--- src/rtl/sorted_stream_out.sv ---
// sorted_stream_out: captures a ranked 5-value block and streams it out one
// beat per handshake in rank order, flagging blocks whose ranks are not a permutation.
module sorted_stream_out #(
    parameter bit DESCEND = 1'b0
) (
    input  logic       clk,
    input  logic       reset,
    input  logic       in_valid,
    output logic       in_ready,
    input  logic [5:0] i0,
    input  logic [5:0] i1,
    input  logic [5:0] i2,
    input  logic [5:0] i3,
    input  logic [5:0] i4,
    input  logic [5:0] rank0,
    input  logic [5:0] rank1,
    input  logic [5:0] rank2,
    input  logic [5:0] rank3,
    input  logic [5:0] rank4,
    output logic       out_valid,
    input  logic       out_ready,
    output logic [5:0] out_data,
    output logic [2:0] out_idx,
    output logic       out_last,
    output logic       perm_err
);
    typedef enum logic {IDLE, EMIT} state_t;

    state_t     state, state_nx;
    logic [2:0] pos, pos_nx;
    logic [5:0] val [5];
    logic [2:0] rk [5];
    logic [5:0] vin [5];
    logic [5:0] rin [5];
    logic [4:0] seen;
    logic       in_range, ranks_ok, accept, beat, err_nx;
    logic [2:0] target;

    assign vin = '{i0, i1, i2, i3, i4};
    assign rin = '{rank0, rank1, rank2, rank3, rank4};

    // five in-range ranks covering all of 0..4 are necessarily distinct
    always_comb begin
        seen = '0;
        in_range = 1'b1;
        for (int n = 0; n < 5; n++) begin
            if (rin[n] > 6'd4) in_range = 1'b0;
            else seen = seen | (5'd1 << rin[n][2:0]);
        end
        ranks_ok = in_range && (&seen);
    end

    assign out_valid = state == EMIT;
    assign out_last  = out_valid && pos == 3'd4;
    assign in_ready  = (state == IDLE) || (out_last && out_ready);
    assign accept    = in_valid && in_ready;
    assign beat      = out_valid && out_ready;
    assign target    = DESCEND ? 3'd4 - pos : pos;

    always_comb begin
        out_data = '0;
        out_idx  = '0;
        for (int n = 0; n < 5; n++) begin
            if (out_valid && rk[n] == target) begin
                out_data = val[n];
                out_idx  = 3'(n);
            end
        end
    end

    // an accept in EMIT only happens on the final beat, so it overrides the block end
    always_comb begin
        state_nx = state;
        pos_nx   = pos;
        err_nx   = 1'b0;
        if (beat) begin
            pos_nx = pos + 3'd1;
            if (out_last) begin
                state_nx = IDLE;
                pos_nx   = '0;
            end
        end
        if (accept) begin
            state_nx = ranks_ok ? EMIT : IDLE;
            pos_nx   = '0;
            err_nx   = !ranks_ok;
        end
    end

    always_ff @(posedge clk or posedge reset) begin
        if (reset) begin
            state    <= IDLE;
            pos      <= '0;
            perm_err <= 1'b0;
            for (int n = 0; n < 5; n++) begin
                val[n] <= '0;
                rk[n]  <= '0;
            end
        end else begin
            state    <= state_nx;
            pos      <= pos_nx;
            perm_err <= err_nx;
            if (accept) begin
                for (int n = 0; n < 5; n++) begin
                    val[n] <= vin[n];
                    rk[n]  <= rin[n][2:0];
                end
            end
        end
    end
endmodule

--- config.mk ---
export PLATFORM = ihp-sg13g2
export DESIGN_NAME = sorted_stream_out
export DESIGN_NICKNAME = d
export VERILOG_FILES = /design/src/rtl/sorted_stream_out.sv
export SDC_FILE = /design/constraint.sdc
export NUM_CORES = 1
export LEC_CHECK = 0
export ABC_AREA = 1
export BUFFER_PORTS_ARGS = -buffer_cell sg13g2_buf_2
export CAP_MARGIN = 25
export CORE_AREA = 18 18 93 169
export DETAILED_ROUTE_END_ITERATION = 8
export DIE_AREA = 0 0 111 187
export GPL_TIMING_DRIVEN = 0
export HOLD_SLACK_MARGIN = 0.12
export PLACE_DENSITY = 0.76
export SYNTH_ARGS = -nofsm -noshare
export SYNTH_HDL_FRONTEND = slang
export SYNTH_SLANG_ARGS = --single-unit
--- constraint.sdc ---
create_clock -name clk -period 1.1 [get_ports clk]
set_input_delay 0 -clock clk [delete_from_list [all_inputs] [get_ports clk]]
set_output_delay 0 -clock clk [all_outputs]
set_load 0.005 [all_outputs]
* Word-level counts from Yosys, hierarchy flattened *
Cells that the tools add are included.
W data, S select, Z words.

storage, ports and cells
  flip-flop bits (word level) = 50
  logic and storage cells = 78
  input port bits = 64

operators by class
  reduce and logical (&&, ||, !) cells = 16
  multiplexer cells = 27
  $lt $le $gt $ge = 5
  shift-type cells = 5
  add/sub/neg operators = 1
  bitwise logic cells = 5
  equality and inequality tests = 6

operator list
  cell                   number
  $gt A6 B3 Y1 const B   5
  $mux W6                5
  $mux W5                5
  $shl A1 B3 Y5 const A  5
  $or A5 B5 Y5           4
  $mux W3                6
  $eq A3 B3 Y1           5
  $mux W1                11
  $logic_and A1 B1 Y1    10
  $reduce_and A5 Y1      1
  $reduce_bool A2 Y1     2
  $add A3 B1 Y3 const B  1
  $eq A3 B3 Y1 const B   1
  $reduce_and A2 Y1      1
  $logic_not A1 Y1       1
  $logic_or A1 B1 Y1     1
  $not A1 Y1             1

* Logic depth before layout (Yosys ltp) *
  depth after elaboration = 14
  mapped depth = 11
  gate-level depth less buffers = 10

* Worst setup path before layout *
OpenSTA, ideal clock, no wires.

  path kind = register to register
  start = register pos[1]
  end = register val[26] (netlist bit)
  arrival time = 0.998 ns
  library setup time = 0.118 ns
  required time = 0.982 ns
  stages on the path, launching flop included = 10
  slack = -0.016 ns
  period minus slack after synthesis = 1.116 ns
  path through = dfrbpq_1 -> inv_2 -> nand3_1 -> o21ai_1 -> nand2_1 -> nand2_2 -> nand2_2 -> buf_8 -> buf_8 -> mux2_1

on the way
  longest elaborated chain between the ends = 5

RTL lines
  item                           RTL line  RTL
  start, declared                30        logic [2:0] pos, pos_nx;
  start signal, assigned         101       pos <= pos_nx;
  $eq A3 B3 Y1                   54        assign out_last = out_valid && pos == 3'd4;
  $logic_and A1 B1 Y1            54
  $logic_and A1 B1 Y1            55        assign in_ready = (state == IDLE) || (out_last && out_ready);
  $logic_or A1 B1 Y1             55
  net in_ready                   9         output logic in_ready,
  $logic_and A1 B1 Y1            56        assign accept = in_valid && in_ready;
  end signal, assigned by index  105       val[n] <= vin[n];
  end, declared                  31        logic [5:0] val [5];

The timed path passes the listed nets, and every way through them passes these cells.
A chain may end at the register's enable or synchronous reset.

* Worst setup path in the final report *
  start = register pos[0]
  end = register val[27] (netlist bit)

on the way
  longest elaborated chain between the ends = 5

RTL lines
  item                 RTL line
  $eq A3 B3 Y1         54
  $logic_and A1 B1 Y1  54
  $logic_and A1 B1 Y1  55
  $logic_or A1 B1 Y1   55
  $logic_and A1 B1 Y1  56

No other way between the ends.

==> results.md <==
Floorplanning:
- The initialized floorplan defines 39 standard-cell rows.
- The floorplan die area is 20,800 µm².
- For this floorplan the total number of well-tap instances is 0.
- The standard cell core area is ~11,000 µm².
- The chip height is ~190 µm.
- The total I/O pin count is between 70 and 80.
- The floorplan step set the die width to between 100 and 150 µm.
- The initial utilization of the core area, before any placement, comes to 0.477.

Setup path:
- The worst setup path is of the reg2reg kind.
- The startpoint kind of the worst setup timing path is a flop.
- The critical-path maximum fanout is 8.
- The data arrival at the endpoint of the critical path is 1.41 ns.
- The category of the worst setup path capture point is a flop.
- The data required time at the worst endpoint is 1.16 ns.

Placed design:
- The quantity of I/O buffers inserted on ports is 76.
- At the end of routability-driven placement, the weighted congestion stood at about 0.53.
- The cell area after placement is 6060 µm².
- The placed wire-length estimate is approximately 9800 µm.

Pwr:
- In this run the static leakage power is between 200 and 300 nW.
- The peak supply drop is 0.00499 V.
- The power density normalized to cell area is 561 nW/µm².

Clock network:
- The later pin in the worst-skew pair is clocked with a latency of roughly 0.18 ns.
- The H-tree generated during clock tree synthesis spans 3 levels.
- TritonCTS built the clock tree.
- Counting every sink on the clock net gives 50.
- The clock-pin slew on the worst setup and hold paths is approximately 0.030 ns.
- No sink is reached through more buffers than the 2 on the longest clock path.
- The root buffer selected by CTS is buf_8.
- In this run, CTS created clock tree buffers numbering 9.

Synth:
- The Yosys warning count is 1.
- The register bit total from synthesis is 50.
- The sequential cell area fraction in the yosys report is 0.468.
- The synthesized instance count is approximately 340.
- The average instance area after synthesis is 15.3 µm².
- The distinct cell type count of the synthesized netlist is 26.
- The number of nets in the synthesized netlist is roughly 410.
- The synthesized cell area is ~5200 µm².

GRT:
- The via count of the first global-routing pass is 2,990.
- For this run, global-route usage on Metal2 was measured as 0.303.
- The total routing usage reported by global routing is 0.0963.
- For this run, global-route usage on Metal3 was measured as 0.105.
- For this run the aggregate overflow at the end of global routing stands at 0.
- The first-pass GRT wire length is approximately 21,000 µm.
- For this run, global-route usage on Metal4 was measured as 0.00660.
- Entering global routing, the biggest net connects 9 pins.
- Metal2 is the most crowded layer.
- The number of antenna violations at the first check in global routing is 0.

Finish:
- The finished cells cover 7980 µm².
- The share of cells above drive strength 1 is 0.316.
- 0 antenna diodes ended up in the layout.
- The area growth from synthesis to layout is 52.4%.
- Registers take about 2500 µm².
- The multi-input logic area is 2520 µm².
- The fill cell instance count of the final layout is about 460.
- The final core utilization is 0.727.
- The number of nets in the layout is between 500 and 600.

Detailed routing:
- The via total after detailed routing is between 3,000 and 4,000.
- Once detail routing completed, the nets flagged for antenna violations numbered 0.
- The residual DRC count is 0.
- The final layout contains routed wiring with a total length of around 14,000 µm.
- The via density per instance is slightly below 6.
- The first routing iteration left around 210 violations.
- Dividing the detail-routed wire length by the instance count gives 27.0 µm.
- Before antenna repair, the detailed router went through 4 iterations.

Timing:
- The max-fanout violation count is 0.
- The post-route clock period utilization is 1.23.
- Static timing analysis puts the maximum clock frequency at roughly 740 MHz.
- Across all hold checks on the routed design, the worst slack comes to 0.110 ns.
- The worst clock skew on the final layout is roughly 0.0025 ns.
- The transition time at the pin with the least slew margin is ~0.27 ns.
- Measured against its own limit, the worst slew margin works out to 0.892.
- The final hold violation count is 0.
- The count of final setup violators is 54.
- The minimum clock period after layout is approximately 1.4 ns.
- Setup total negative slack on the finished layout was measured at -10.08 ns.
- After layout, the worst setup slack is -0.251 ns.
- Setup repair after global routing could not meet its margin everywhere.
- The number of max-slew violations in the final report is 0.

Run status:
- The final reports fail on negative setup slack.
- The flow ran to the end, but the final reports show violations.

Min path:
- The min-delay analysis places its worst path in the category in2reg.

Flow run:
- The max-capacitance violation count is 0.
state kept, by name (all words and copies together) (netlist names):
register,count
val,30
rk,15
pos,3
out_valid,1
perm_err,1
synthesized netlist by cell type (all sizes together):
cell type / count / share of area
nand2: 53 / 0.075
mux2: 27 / 0.094
a21o: 2 / 0.0049
nor3: 14 / 0.024
a21oi: 31 / 0.054
nand2b: 15 / 0.026
and3: 1 / 0.0024
xor2: 1 / 0.0028
nand4: 3 / 0.0062
o21ai: 21 / 0.036
nor2: 42 / 0.061
dfrbpq: 50 / 0.47
nand3b: 1 / 0.0024
xnor2: 4 / 0.011
buf: 9 / 0.037
inv: 35 / 0.039
nand3: 27 / 0.047
a22oi: 2 / 0.0041
nor2b: 3 / 0.0052
what timing repair did:
item                                    CTS  global route
resized for setup                        70            36
setup buffers                            40             7
hold buffers                             47             0
endpoints found under the setup margin   57            59
pin swaps                                13            18
hold endpoints to repair                 47             0
cell families (layout without fill, tap and decap cells):
logic type / Yosys count / count (layout) / synth area share
buffers and inverters: 44 / 231 / 0.0759
AO/OA/AOI/OAI: 56 / 56 / 0.0992
AND/OR/NAND/NOR: 159 / 159 / 0.249
XOR/XNOR: 5 / 5 / 0.0139
flip-flops: 50 / 50 / 0.468
multiplexers: 27 / 27 / 0.0936
power breakdown:
| group | switching (mW) | internal (mW) |
|---|---|---|
| Clock | 0.458 | 0.618 |
| Sequential | 0.0747 | 2.62 |
| Combinational | 0.281 | 0.425 |
| Total | 0.814 | 3.66 |
cell usage in the layout (no fill, tap or decap), types with 5 or more instances in the layout:
cell	Yosys	layout
nand2_2	2	12
nand2_1	51	41
dlygate4sd3_1	0	47
nor3_1	14	12
o21ai_1	21	21
nor2_2	4	9
a21oi_2	0	12
mux2_1	27	27
nor2_1	38	33
dfrbpq_1	50	47
buf_1	0	25
inv_2	1	5
a21oi_1	31	19
buf_8	4	22
buf_2	1	82
nand3_1	27	27
nand2b_1	15	15
inv_1	33	31
buf_16	1	10
worst max-delay path: stages (launching register included):
cell and delay (ns):
dfrbpq_1 0.18, buf_8 0.09, inv_8 0.03, nand3_1 0.10, o21ai_1 0.14, nand2_1 0.10
nand2_2 0.05, nand2_2 0.08, buf_8 0.10, buf_16 0.08, buf_16 0.07, buf_16 0.07
mux2_1 0.13
metrics by stage:
step                      power (mW)  cells  setup WS, ns
after global placement          3.12    417        -0.325
after CTS                       4.43    529        -0.245
after detailed placement        3.15    436        -0.736
after floorplan                 2.97    341       0.00945
after global routing            4.62    528        -0.373
final                           4.47    528        -0.251
layer usage:
| layer | wire length (µm) | share of wire |
|---|---|---|
| Metal2 | 8500 | 0.60 |
| Metal3 | 4610 | 0.32 |
| Metal4 | 1120 | 0.078 |
| Metal5 | 11 | 0.00077 |
area by class of cell:
type                    instances  area share
clock inverters                 6     0.00409
flip-flops and latches         50       0.308
multi-input cells             247       0.316
clock buffers                   9      0.0266
inverters                      35      0.0303
repair buffers                174       0.290
plain buffers                   7      0.0250
worst paths after layout:
kind                            from  endpoint  slack (ns)  depth (start not counted)
max                           pos[0]   val[27]       -0.25                         12
min                        out_ready    pos[1]        0.11                          4
max reg2reg                   pos[0]   val[27]       -0.25                         12
min reg2reg                   val[5]    val[5]        0.29                          2
max in group asynchronous      reset    rk[11]        0.55                          4
min in group asynchronous      reset    val[1]        0.23                          3
Power figures use the tool's default switching activity.
